**config.mk**
```make
export PLATFORM = asap7
export DESIGN_NAME = button_pulse_bank
export DESIGN_NICKNAME = d
export VERILOG_FILES = /design/src/rtl/button_pulse_bank.sv
export SDC_FILE = /design/constraint.sdc
export NUM_CORES = 1
export LEC_CHECK = 0
export ABC_AREA = 1
export BUFFER_PORTS_ARGS = -buffer_cell BUFx2_ASAP7_75t_R
export CORE_UTILIZATION = 60
export CORNER = TC
export DETAILED_ROUTE_END_ITERATION = 6
export GPL_TIMING_DRIVEN = 0
export PLACE_DENSITY_LB_ADDON = 0.12
export SLEW_MARGIN = 10
export SYNTH_ARGS = -nofsm -noshare
export SYNTH_HDL_FRONTEND = slang
export SYNTH_SLANG_ARGS = --single-unit
```
**constraint.sdc**
```tcl
# times in ps, capacitances in fF
create_clock -name Clock -period 460 [get_ports Clock]
set_input_delay 23 -clock Clock [delete_from_list [all_inputs] [get_ports Clock]]
set_output_delay 23 -clock Clock [all_outputs]
set_load 1 [all_outputs]
```
**src/rtl/button_pulse_bank.sv**
```systemverilog
// Multi-channel key conditioner: synchronizer, debounce counter and press FSM per channel,
// emitting Pressed/Released pulses and a Held level. Define BUTTON_REPEAT_EN for auto-repeat.
module button_pulse_lane #(
    parameter int SYNC_STAGES     = 2,
    parameter int DEBOUNCE_CYCLES = 4,
    parameter int ACTIVE_LOW      = 1,
    parameter int REPEAT_DELAY    = 50000000,
    parameter int REPEAT_PERIOD   = 10000000
) (
    input  logic Clock,
    input  logic Reset,
    input  logic button,
    output logic pressed,
    output logic released,
    output logic held
);
    localparam int            CW       = $clog2(DEBOUNCE_CYCLES + 1);
    localparam logic [CW-1:0] CNT_LAST = CW'(DEBOUNCE_CYCLES - 1);
    localparam logic          AL_BIT   = (ACTIVE_LOW != 0);

    if (SYNC_STAGES < 2 || DEBOUNCE_CYCLES < 1 || REPEAT_PERIOD < 1 || REPEAT_DELAY < 0) begin : g_bad_params
        $error("button_pulse_lane: illegal parameter value");
    end

    typedef enum logic [1:0] {IDLE, PRESS_WAIT, HELD, RELEASE_WAIT} state_t;

    logic [SYNC_STAGES-1:0] sync_q, sync_d;
    state_t                 state_q, state_d;
    logic [CW-1:0]          cnt_q, cnt_d;
    logic                   pressed_q, pressed_d;
    logic                   released_q, released_d;
    logic                   held_q, held_d;
    logic                   r;

    // r is the synchronized level normalised so that 1 always means pressed
    assign r = sync_q[SYNC_STAGES-1] ^ AL_BIT;

`ifdef BUTTON_REPEAT_EN
    localparam int RMAX = (REPEAT_DELAY > REPEAT_PERIOD) ? REPEAT_DELAY : REPEAT_PERIOD;
    localparam int RCW  = $clog2(RMAX + 1);
    logic [RCW-1:0] rep_q, rep_d, rep_target;
    logic           rep_per_q, rep_per_d;
`endif

    always_comb begin
        sync_d     = {sync_q[SYNC_STAGES-2:0], button};
        state_d    = state_q;
        cnt_d      = cnt_q;
        pressed_d  = 1'b0;
        released_d = 1'b0;
        unique case (state_q)
            IDLE: begin
                if (r) begin
                    state_d = PRESS_WAIT;
                    cnt_d   = CW'(1);
                end else begin
                    cnt_d = '0;
                end
            end
            PRESS_WAIT: begin
                if (!r) begin
                    state_d = IDLE;
                    cnt_d   = '0;
                end else if (DEBOUNCE_CYCLES == 1 || cnt_q == CNT_LAST) begin
                    state_d   = HELD;
                    pressed_d = 1'b1;
                    cnt_d     = '0;
                end else begin
                    cnt_d = cnt_q + CW'(1);
                end
            end
            HELD: begin
                if (!r) begin
                    if (DEBOUNCE_CYCLES == 1) begin
                        state_d    = IDLE;
                        released_d = 1'b1;
                        cnt_d      = '0;
                    end else begin
                        state_d = RELEASE_WAIT;
                        cnt_d   = CW'(1);
                    end
                end else begin
                    cnt_d = '0;
                end
            end
            RELEASE_WAIT: begin
                if (r) begin
                    state_d = HELD;
                    cnt_d   = '0;
                end else if (DEBOUNCE_CYCLES == 1 || cnt_q == CNT_LAST) begin
                    state_d    = IDLE;
                    released_d = 1'b1;
                    cnt_d      = '0;
                end else begin
                    cnt_d = cnt_q + CW'(1);
                end
            end
            default: begin
                state_d = IDLE;
                cnt_d   = '0;
            end
        endcase
        held_d = (state_d == HELD) || (state_d == RELEASE_WAIT);

`ifdef BUTTON_REPEAT_EN
        // Counts toward the initial delay first, then toward each period; frozen in RELEASE_WAIT
        rep_d      = rep_q;
        rep_per_d  = rep_per_q;
        rep_target = rep_per_q ? RCW'(REPEAT_PERIOD) : RCW'(REPEAT_DELAY);
        if (state_q == HELD && r) begin
            if (rep_q + RCW'(1) == rep_target) begin
                pressed_d = 1'b1;
                rep_d     = '0;
                rep_per_d = 1'b1;
            end else begin
                rep_d = rep_q + RCW'(1);
            end
        end else if (state_q == IDLE || state_q == PRESS_WAIT) begin
            rep_d     = '0;
            rep_per_d = 1'b0;
        end
`endif
    end

    always_ff @(posedge Clock) begin
        if (Reset) begin
            sync_q     <= {SYNC_STAGES{AL_BIT}};
            state_q    <= IDLE;
            cnt_q      <= '0;
            pressed_q  <= 1'b0;
            released_q <= 1'b0;
            held_q     <= 1'b0;
        end else begin
            sync_q     <= sync_d;
            state_q    <= state_d;
            cnt_q      <= cnt_d;
            pressed_q  <= pressed_d;
            released_q <= released_d;
            held_q     <= held_d;
        end
    end

`ifdef BUTTON_REPEAT_EN
    always_ff @(posedge Clock) begin
        if (Reset) begin
            rep_q     <= '0;
            rep_per_q <= 1'b0;
        end else begin
            rep_q     <= rep_d;
            rep_per_q <= rep_per_d;
        end
    end
`endif

    assign pressed  = pressed_q;
    assign released = released_q;
    assign held     = held_q;
endmodule

module button_pulse_bank #(
    parameter int N_BUTTONS       = 4,
    parameter int SYNC_STAGES     = 2,
    parameter int DEBOUNCE_CYCLES = 4,
    parameter int ACTIVE_LOW      = 1,
    parameter int REPEAT_DELAY    = 50000000,
    parameter int REPEAT_PERIOD   = 10000000
) (
    input  logic                 Clock,
    input  logic                 Reset,
    input  logic [N_BUTTONS-1:0] Buttons,
    output logic [N_BUTTONS-1:0] Pressed,
    output logic [N_BUTTONS-1:0] Released,
    output logic [N_BUTTONS-1:0] Held
);
    for (genvar i = 0; i < N_BUTTONS; i++) begin : g_lane
        button_pulse_lane #(
            .SYNC_STAGES    (SYNC_STAGES),
            .DEBOUNCE_CYCLES(DEBOUNCE_CYCLES),
            .ACTIVE_LOW     (ACTIVE_LOW),
            .REPEAT_DELAY   (REPEAT_DELAY),
            .REPEAT_PERIOD  (REPEAT_PERIOD)
        ) u_lane (
            .Clock   (Clock),
            .Reset   (Reset),
            .button  (Buttons[i]),
            .pressed (Pressed[i]),
            .released(Released[i]),
            .held    (Held[i])
        );
    end
endmodule

```
* Word-level counts from Yosys, hierarchy flattened
Index checks and enable logic that the tools add are counted.
Storage, ports and cells: register bits after elaboration 40, RAM bits 0, output and inout port bits 12, logic and storage cells 136, memory bits (read-only) 0, latch bits 0, input bits 6, memories kept 0
Cells by class: shifts and indexed selects 0, order comparisons 0, reductions and logical operators 16, $mul 0, add/subtract/negate cells 4, muxes and demuxes 56, divide/modulo/power cells 0, bitwise operators 12, equality and inequality tests 24
Operators by type and width (count):
- 2-bit 2-to-1 mux | 24
- 3-bit case mux with 4 select lines | 4
- 3-bit 2-to-1 mux | 12
- 2-bit == test, second input constant | 16
- 2-bit case mux with 4 select lines | 4
- 3-bit OR reduction | 8
- 3-bit by 1-bit adder with 3-bit output, second input constant | 4
- 3-bit by 2-bit == test with 1-bit output, second input constant | 4
- 1-bit 2-to-1 mux | 12
- 1-bit inverter | 12
- 2-bit by 1-bit == test with 1-bit output, second input constant | 4
- 2-bit logical NOT | 4
- 1-bit logical OR | 4

* Longest topological paths before layout
Gate-level depths: netlist of run 1.
depth after elaboration 6, mapped depth 4, gate-level depth less buffers 4

* Modules after synthesis
Synthesis of run 1 repeated with hierarchy kept, for this count alone.
Second synthesis, totals: cells, all modules 168, area, all modules 22.803 sq um
Modules (own cells, without submodules):
- button_pulse_lane | area an instance 5.701 sq um, cells each 42, instances 4, seq. area each 2.624 sq um

* Worst setup path after synthesis of run 1
Ideal clock, no wire load.
path type register to register, from register g_lane[0].u_lane.state_q[0], to register g_lane[0].u_lane.held_q, data arrival time 144.1 ps, slack 295.3 ps, cell stages (with the launch flop) 5, path buffers 0, required time 439.4 ps, cells stage by stage DFFHQNx1 > INVx1 > NAND3x1 > NOR2x1 > NOR2x1
Between the ends: word-level cells in the longest chain between the ends 5
RTL lines:
- start: declaration | RTL line 28 | state_t state_q, state_d;
- start signal: assignment | RTL line 135 | state_q <= state_d;
- 2-bit 2-to-1 mux (on tied branches) | RTL line 90, 64
- 2-bit 2-to-1 mux (on tied branches) | RTL line 87, 61
- 2-bit case mux with 4 select lines (*) | RTL line 51 | unique case (state_q)
- 2-bit == test | RTL line 103 | held_d = (state_d == HELD) || (state_d == RELEASE_WAIT);
- 1-bit logical OR (*) | RTL line 103
- end signal: assignment | RTL line 139 | held_q <= held_d;
- end: declaration | RTL line 32 | logic held_q, held_d;
Mark *: on every way between the ends. The rest lies on a longest branch, timed or not. A chain may end at the register's enable or synchronous reset.

==> results of run 1 <==
[power groups by stage]
| stage | Combinational (mW) | Clock, mW | Sequential, mW |
|---|---|---|---|
| after floorplan | 0.00636 | 0 | 0.0987 |
| after global placement | 0.00766 | 0 | 0.0988 |
| after detailed placement | 0.00774 | 0 | 0.0988 |
| after CTS | 0.00833 | 0.0491 | 0.0948 |
| after global routing | 0.00869 | 0.0516 | 0.0948 |
| final | 0.00831 | 0.0479 | 0.0948 |
[synth_stat cells, drive strengths merged]
| cell type | n |
|---|---|
| AND2 | 7 |
| AND3 | 8 |
| AO21 | 1 |
| AOI21 | 12 |
| AOI211 | 1 |
| BUF | 15 |
| DFFHQN | 36 |
| INV | 30 |
| NAND2 | 13 |
| NAND3 | 5 |
| NOR2 | 24 |
| NOR3 | 7 |
| OA21 | 1 |
| OAI21 | 4 |
| OR2 | 4 |
| XNOR2 | 3 |
[area by class of cell]
type                    count  area [sq um]  share of cell area
flip-flops and latches     36          10.5               0.396
repair buffers             21          1.53              0.0578
plain buffers              15          1.40              0.0528
well taps                  44          1.28              0.0484
multi-input cells          90          9.78               0.369
inverters                  30          1.37              0.0517
clock buffers               8         0.627              0.0237
[registers in the layout, indices dropped and copies added (netlist names)]
register and cells:
g_lane.u_lane.held 2, g_lane.u_lane.cnt_q 12, g_lane.u_lane.released 4, g_lane.u_lane.pressed 4, g_lane.u_lane.sync_q 8, g_lane.u_lane.state_q 6
[cells by family (layout without fill, tap and decap cells)]
group / count (synthesis) / in the layout
simple gates: 68 / 68
compound gates: 19 / 19
xor+xnor: 3 / 3
flops: 36 / 36
buf+inv: 45 / 74
[cell usage in the layout (no fill, tap or decap), drive strengths merged]
cell / synthesis / routed
BUF: 15 / 44
DFFHQN: 36 / 36
INV: 30 / 30
NOR2: 24 / 24
NAND2: 13 / 13
AOI21: 12 / 12
AND3: 8 / 8
AND2: 7 / 7
NOR3: 7 / 7
NAND3: 5 / 5
OR2: 4 / 4
OAI21: 4 / 4
XNOR2: 3 / 3
AOI211: 1 / 1
OA21: 1 / 1
AO21: 1 / 1
[layer usage]
layer	wire [um]	share of wire	GRT usage	up-vias
M2	105	0.38	0.113	658
M1	-	-	-	561
M3	138	0.50	0.118	38
M7	0	0	0	-
M6	0	0	0	0
M5	11	0.040	0.0361	0
M4	18	0.066	0.0276	14
[tightest hold or removal path, stage by stage]
cell,delay (ps)
BUFx2,15
BUFx2,17
OR2x2,21
[how the worst min path moves through the flow]
stage / startpoint / endpoint / slack [ps]
final: Buttons[2] / g_lane[2].u_lane.sync_q[0] / 5
after global routing: Buttons[1] / g_lane[1].u_lane.sync_q[0] / 1
after CTS: Buttons[2] / g_lane[2].u_lane.sync_q[0] / 3
after detailed placement: g_lane[1].u_lane.sync_q[0] / g_lane[1].u_lane.sync_q[1] / 46
after global placement: g_lane[3].u_lane.sync_q[0] / g_lane[3].u_lane.sync_q[1] / 46
after floorplan: Buttons[0] / g_lane[0].u_lane.sync_q[0] / 33
[what timing repair did]
action                    in CTS  in global routing
resized for setup              0                  0
hold endpoints to repair       4                  0
hold buffers                   4                  0
[through the flow]
stage	utilization	setup slack (ps)	area [sq um]	total power, mW	hold slack (ps)
3_3_place_gp	0.699	289	25.6	0.106	46.0
4_1_cts	0.724	250	26.5	0.152	3.46
3_5_place_dp	0.699	288	25.6	0.107	46.1
2_1_floorplan	-	295	23.1	0.105	33.1
5_1_grt	0.724	242	26.5	0.155	1.43
6_report	0.724	253	26.5	0.151	5.41
==> flow_summary.toml, run 1 <==
[clocking]
clock_sink_count = 36
insertion_delay_ps = 52
cts_setup_buffers = 0
clk_pin_slew_ps = 32
clockBufferDepth = 2
cts_tree = "built"
numCtsBuffers = 5
cts_htree_levels = 2
cts_root_buffer = "BUFx2"

[critical_path]
r2r-start = "g_lane[0].u_lane.state_q[0]"
cpMaxStageDelayCell = "DFFHQNx1"
cp-endpoint = "Held[2]"
cp_top_family = "flip-flops"
start_kind = "register"
path_cells = "INVx2 -> BUFx2 -> BUFx2"
r2r_cells = 4
crit_buf_inv = 3
timing.rr.end = "g_lane[0].u_lane.held"
cpMostUsedCell = "BUFx2"
slowest_delay_ps = 73
critPathMaxFanout = 4
worst-path-stages = 3
critPathCaptureType = "output port"
r2r_slack_ps = 290
cp.arrival_ps = 184
cp-startpoint = "g_lane[2].u_lane.state_q[1]"
setup.worst_path.class = "register to output port"
worstPathRequired_ps = 437

[die]
dieArea_sq_um = 67.2
start_util = 0.630
rows = 22
fp.dieH_um = 8.20
coreArea_sq_um = 36.6
io_pins = 18
fp.dieW_um = 8.20

[logic_synthesis]
synth_nets = 177
synth_area_sq_um = 23.1
yosysWarningCount = 1
synth_adder_area_share = 0
synth.largest_area_cell = "DFFHQNx1"
synth-xor-area-share = 0.0215
postSynthCellCount = 171
ys_seq_elements = 36
ys_seq_area_frac = 0.455
synth_comb_area_leader = "simple AND/OR/NAND/NOR gates"
synth_area_per_cell_sq_um = 0.135
synth_top_area_frac = 0.455
synth_cell_types = 24
yosys.area_share.simple = 0.306
synthTopCellsByArea = "DFFHQNx1 46%, NOR2x1 8.3%, AOI21x1 6.1%"
synth-compound-area-share = 0.0968

[grt]
grt_max_degree = 11
overflow = 0
grt_pass1_wl_um = 503
grt_pass1_vias = 1303
grtUsageTotal = 0.0598

[finish]
final_cells = 244
area_growth_pct = 14.9
fillers = 178
finalNetCount = 205
n_antenna_cell = 0
drive_above_1_share = 0.325

[detailed_routing]
dr.pass1.iters = 2
ant_nets = 0
drtIter0Drc = 8
wl_per_cell_um = 1.12
drc = 0
drt-total-wl_um = 274
vias_per_cell = 5.21
vias = 1271

[power_and_ir_drop]
cellInternalPower_mw = 0.116
p_sw_frac = 0.230
power_density_nw_per_um2 = 5700
ir_drop_mv = 1.67
combPwrFrac = 0.055
p_sw_mw = 0.0347
p_seq_frac = 0.628
pwr-share-clk = 0.317
leakagePower_nw = 22.7

[sta]
finClkSkew_ps = 4.55
rsz0062_at_grt = "no"
fmax_ghz = 4.83
finalCritPeriodShare = 0.450
slew_viol_final = 0
maxSlewHeadroom = 0.819
worstMarginPinSlew_ps = 57.9
tns_ps = 0
post-route-min-period_ps = 207
hold_viol = 0
setup_violations = 0

[placed_design]
gp_congestion = 0.481
port_buffers = 17
dp.cells = 232
post-dp-hpwl_um = 212

[worst_hold_path]
whs_path_depth = 3
hold_path_class = "input port to register"

[job]
cap_viol_max_count = 0

[outcome]
status = "completed"
Power figures use the tool's default switching activity.
==> inputs of run 2 (changes only) <==
--- a/config.mk
+++ b/config.mk
@@ -5,9 +5,9 @@
 export SDC_FILE = /design/constraint.sdc
 export NUM_CORES = 1
 export LEC_CHECK = 0
-export ABC_AREA = 1
+export ABC_AREA = 0
 export BUFFER_PORTS_ARGS = -buffer_cell BUFx2_ASAP7_75t_R
-export CORE_UTILIZATION = 60
+export CORE_UTILIZATION = 56
 export CORNER = TC
 export DETAILED_ROUTE_END_ITERATION = 6
 export GPL_TIMING_DRIVEN = 0
==> constraint.sdc (replaced) <==
# times in ps, capacitances in fF
create_clock -name Clock -period 191 [get_ports Clock]
set_input_delay 9.55 -clock Clock [delete_from_list [all_inputs] [get_ports Clock]]
set_output_delay 9.55 -clock Clock [all_outputs]
set_load 1 [all_outputs]
==> flow_summary.toml, run 2 <==
[clocking]
cts_htree_levels = 2
cts_root_buffer = "BUFx2"
cts_tree = "built"
clk_pin_slew_ps = 32
clockBufferDepth = 2
clock_sink_count = 36
insertion_delay_ps = 52
numCtsBuffers = 5

[sta]
finClkSkew_ps = 4.20
finalCritPeriodShare = 0.967
hold_viol = 0
rsz0062_at_grt = "no"
maxSlewHeadroom = 0.861
tns_ps = 0
fmax_ghz = 5.41
setup_violations = 0
worstMarginPinSlew_ps = 44.4
slew_viol_final = 0
post-route-min-period_ps = 185

[placed_design]
post-dp-hpwl_um = 192
port_buffers = 16
gp_congestion = 0.485

[finish]
area_growth_pct = 19.6
most-common-layout-cells = "42 x BUFx2, 36 x DFFHQNx1, 23 x INVx1"
n_antenna_cell = 0
largest_registers = "g_lane.u_lane.cnt_q x12, g_lane.u_lane.sync_q x8, g_lane.u_lane.state_q x6"
drive_above_1_share = 0.427
layout_commonest_cell = "BUFx2"
fillers = 159
register_area_sq_um = 10.5
largest_reg_flops = 12
multi_input_area_sq_um = 6.68
finalNetCount = 176
top_register = "g_lane.u_lane.cnt_q"

[critical_path]
r2r_slack_ps = 6
worstPathRequired_ps = 233
path_cells = "XOR2x2 -> OR4x2 -> AOI21x1"
start_kind = "register"
cp.arrival_ps = 226
r2r-start = "g_lane[2].u_lane.sync_q[1]"
timing.rr.end = "g_lane[2].u_lane.cnt_q[1]"
r2r_cells = 3
cp-startpoint = "g_lane[2].u_lane.sync_q[1]"
slowest_delay_ps = 68
setup.worst_path.class = "register to register"
critPathMaxFanout = 4
critPathCaptureType = "register"
cpMaxStageDelayCell = "DFFHQNx1"

[detailed_routing]
drtIter0Drc = 17
vias = 1129
drc = 0
ant_nets = 0
drt-total-wl_um = 275
dr_wl_m4_um = 21
drt-m2-wl_um = 97
wl_m3_um = 146
vias_per_cell = 5.30
dr.pass1.iters = 4
wl_per_cell_um = 1.29

[outcome]
status = "completed"

[logic_synthesis]
synth_nets = 143
synth_cell_types = 20
synth_area_sq_um = 19.4
synthArstFlopShare = 0
synth-compound-area-share = 0.0570
yosys.area_share.simple = 0.237
synth_top_area_frac = 0.540
ys_seq_area_frac = 0.540
yosysMostFrequentCell = "DFFHQNx1"
synth.top_cells.by_count = "36 x DFFHQNx1, 24 x INVx1, 12 x BUFx2"
synth-xor-area-share = 0.0495
postSynthCellCount = 137
synth_area_per_cell_sq_um = 0.142
synth_comb_area_leader = "simple AND/OR/NAND/NOR gates"
ys_seq_elements = 36
synth_adder_area_share = 0
synthTopCellsByArea = "DFFHQNx1 54%, INVx1 5.4%, XOR2x2 5.0%"
yosysWarningCount = 1
synthFlopType = "DFFHQNx1"
synth.largest_area_cell = "DFFHQNx1"

[power_and_ir_drop]
power_density_nw_per_um2 = 15600
power_mw = 0.362
ir_drop_mv = 10.2
leakagePower_nw = 20.4

[grt]
busiest_layer = "M3"
grt_max_degree = 11
use_m2 = 0.109
overflow = 0
gr-usage-m3 = 0.132
grt_pass1_vias = 1121
grtUsageTotal = 0.0622
use_m4 = 0.0382
grt_pass1_wl_um = 459

[die]
rows = 21
start_util = 0.588
fp.dieW_um = 7.89
io_pins = 18
dieArea_sq_um = 62.3
coreArea_sq_um = 33.1
fp.dieH_um = 7.89

[worst_hold_path]
hp-start = "Reset"
whs_path_depth = 4
whs_endpoint = "g_lane[2].u_lane.cnt_q[1]"
hold_path_class = "input port to register"

[job]
cap_viol_max_count = 0
run 2: layout make-up:
cell class                 instances  share of cell area
sequential                        36               0.452
multi-input combinational         61               0.287
timing repair buffer              28              0.0897
tap                               42              0.0527
inverter                          25              0.0489
buffer                            13              0.0427
clock buffer                       8              0.0270
run 2: kinds of logic (layout without fill, tap and decap cells):
family                    after synthesis  in the layout
AOI/OAI and AO/OA                      10             10
xor gates and xnor gates                6              6
buffers and inverters                  40             74
DFF                                    36             36
and+or+nand+nor                        45             45
run 2: critical path, delay by kind of cell, from the launching register on:
kind / cells / cell delay (ps)
and+or+nand+nor: 1 / 51
DFF: 1 / 68
AOI/OAI and AO/OA: 1 / 15
xor gates and xnor gates: 1 / 40
run 2: through the flow:
step | area, sq um | hold WS, ps | util | worst slack [ps] | instances
after floorplan | 19.4 | 19.7 | - | 11.8 | 137
after global routing | 23.2 | 2.12 | 0.703 | 2.27 | 213
after global placement | 21.8 | 35.8 | 0.660 | 6.61 | 195
final | 23.2 | 5.71 | 0.703 | 6.28 | 213
after CTS | 23.1 | 3.68 | 0.699 | 3.25 | 212
after detailed placement | 21.8 | 36.0 | 0.660 | 6.17 | 195
run 2: worst max path at each step:
| stage | to | depth (start not counted) | slack, ps |
|---|---|---|---|
| final | g_lane[2].u_lane.cnt_q[1] | 3 | 6 |
| after global routing | Held[1] | 3 | 2 |
| after CTS | Held[1] | 3 | 3 |
| after detailed placement | g_lane[2].u_lane.cnt_q[1] | 3 | 6 |
| after global placement | g_lane[2].u_lane.cnt_q[1] | 3 | 7 |
| after floorplan | g_lane[2].u_lane.cnt_q[1] | 3 | 12 |
run 2: layer usage:
layer / up-vias / share of wire
M6: 0 / 0
M5: 0 / 0.036
M3: 37 / 0.53
M4: 15 / 0.076
M1: 494 / -
M7: - / 0
M2: 583 / 0.35
run 2: what timing repair did:
action,4_1_cts,5_1_grt
setup buffers,0,3
hold endpoints to repair,16,0
hold buffers,9,0
setup endpoints to repair,0,4
gates resized for setup,0,1
run 2: power by group:
part,switching (mW),internal [mW]
logic,0.00829,0.00911
clock network,0.0707,0.0463
registers,0.00318,0.224
==> inputs of run 3 (changes only) <==
--- a/config.mk
+++ b/config.mk
@@ -11,8 +11,9 @@
 export CORNER = TC
 export DETAILED_ROUTE_END_ITERATION = 6
 export GPL_TIMING_DRIVEN = 0
-export PLACE_DENSITY_LB_ADDON = 0.12
+export PLACE_DENSITY_LB_ADDON = 0.1
 export SLEW_MARGIN = 10
 export SYNTH_ARGS = -nofsm -noshare
 export SYNTH_HDL_FRONTEND = slang
 export SYNTH_SLANG_ARGS = --single-unit
+export TNS_END_PERCENT = 50
==> flow_summary.toml, run 3 (synthesis gave the netlist of run 2 again) <==
[outcome]
status = "completed"

[critical_path]
cpMaxStageDelayCell = "DFFHQNx1"
path_cells = "XOR2x2 -> OR4x2 -> AOI21x1"
slowest_delay_ps = 68
critPathMaxFanout = 4
r2r_slack_ps = 8
setup.worst_path.class = "register to register"
cp.arrival_ps = 226
critPathCaptureType = "register"
start_kind = "register"
worstPathRequired_ps = 234

[detailed_routing]
drc = 0
ant_nets = 0
drtIter0Drc = 12
wl_m3_um = 114
drt-m2-wl_um = 103
wl_per_cell_um = 1.17
drt-total-wl_um = 247
dr_wl_m4_um = 21
vias = 1122
vias_per_cell = 5.29
dr.pass1.iters = 2

[placed_design]
post-dp-hpwl_um = 182
gp_congestion = 0.474
post-place-ws_ps = 6.76
port_buffers = 16

[sta]
post-route-min-period_ps = 183
tns_ps = 0
finalCritPeriodShare = 0.960
slew_viol_final = 0
worstMarginPinSlew_ps = 45.6
maxSlewHeadroom = 0.858
hold_viol = 0
finClkSkew_ps = 4.94
rsz0062_at_grt = "yes"
fmax_ghz = 5.45
setup_violations = 0
setup_slack_ps = 7.63

[die]
coreArea_sq_um = 33.1
start_util = 0.588
dieArea_sq_um = 62.3
fp.dieW_um = 7.89
io_pins = 18
fp.dieH_um = 7.89
rows = 21

[clocking]
cts_htree_levels = 2
clockBufferDepth = 2
clock_sink_count = 36
cts_tree = "built"
insertion_delay_ps = 52
cts_root_buffer = "BUFx2"
numCtsBuffers = 5
clk_pin_slew_ps = 33

[finish]
layout_commonest_cell = "BUFx2"
top_register = "g_lane.u_lane.cnt_q"
largest_registers = "g_lane.u_lane.cnt_q x12, g_lane.u_lane.sync_q x8, g_lane.u_lane.state_q x6"
area_growth_pct = 19.9
largest_reg_flops = 12
drive_above_1_share = 0.424
most-common-layout-cells = "37 x BUFx2, 36 x DFFHQNx1, 23 x INVx1"
n_antenna_cell = 0
final_core_util = 0.705
finalNetCount = 175

[grt]
overflow = 0
grt_max_degree = 12
grt_pass1_vias = 1150
grt_pass1_wl_um = 462
use_m2 = 0.119
use_m4 = 0.0361
gr-usage-m3 = 0.118
grtUsageTotal = 0.0602
busiest_layer = "M2"

[job]
cap_viol_max_count = 0

[power_and_ir_drop]
leakagePower_nw = 20.7
power_mw = 0.367
ir_drop_mv = 10.2
power_density_nw_per_um2 = 15800

[worst_hold_path]
hold_path_class = "input port to register"
## run 3: through the flow
step                      area (sq um)  hold slack (ps)  std cells
after floorplan                   19.4             19.7        137
after global placement            21.8             36.0        195
after detailed placement          21.8             36.0        195
after CTS                         23.2             1.59        212
after global routing              23.3            0.800        212
final                             23.3             2.26        212
## run 3: what timing repair did
action / 4_1_cts / 5_1_grt
gates resized for setup: 0 / 5
hold buffers: 9 / 0
endpoints found under the setup margin: 0 / 4
hold endpoints to repair: 16 / 0
setup buffers: 0 / 2
## run 3: path summary, 6_finish.rpt
path | from | end | cells after the start
max | g_lane[2].u_lane.sync_q[1] | g_lane[2].u_lane.cnt_q[1] | 3
min | Reset | g_lane[2].u_lane.cnt_q[1] | 4
max reg2reg | g_lane[2].u_lane.sync_q[1] | g_lane[2].u_lane.cnt_q[1] | 3
min reg2reg | g_lane[0].u_lane.sync_q[0] | g_lane[0].u_lane.sync_q[1] | 1
## run 3: per-layer routing
layer | vias to the layer above | part of all wire
M1 | 492 | -
M7 | - | 0
M6 | 0 | 0
M3 | 45 | 0.46
M4 | 14 | 0.085
M2 | 571 | 0.42
M5 | 0 | 0.036
## run 3: worst max-delay path, delay by kind of cell, from the launching register on
family	cells	cell delay [ps]
XOR/XNOR	1	40
AND/OR/NAND/NOR	1	51
AO/OA/AOI/OAI	1	15
flip-flops	1	68
## run 3: power by group
group | total (mW) | internal (mW) | switching, mW
registers | 0.227 | 0.224 | 0.00321
logic | 0.0172 | 0.00911 | 0.00810
clock network | 0.122 | 0.0478 | 0.0747
total | 0.367 | 0.281 | 0.0860
## run 3: layout make-up
| type | count | area, sq um |
|---|---|---|
| flip-flops and latches | 36 | 10.5 |
| fillers | 178 | 9.77 |
| multi-input cells | 61 | 6.68 |
| repair buffers | 27 | 2.07 |
| well taps | 42 | 1.22 |
| inverters | 25 | 1.14 |
| plain buffers | 13 | 1.02 |
| clock buffers | 7 | 0.598 |
| clock inverters | 1 | 0.0729 |
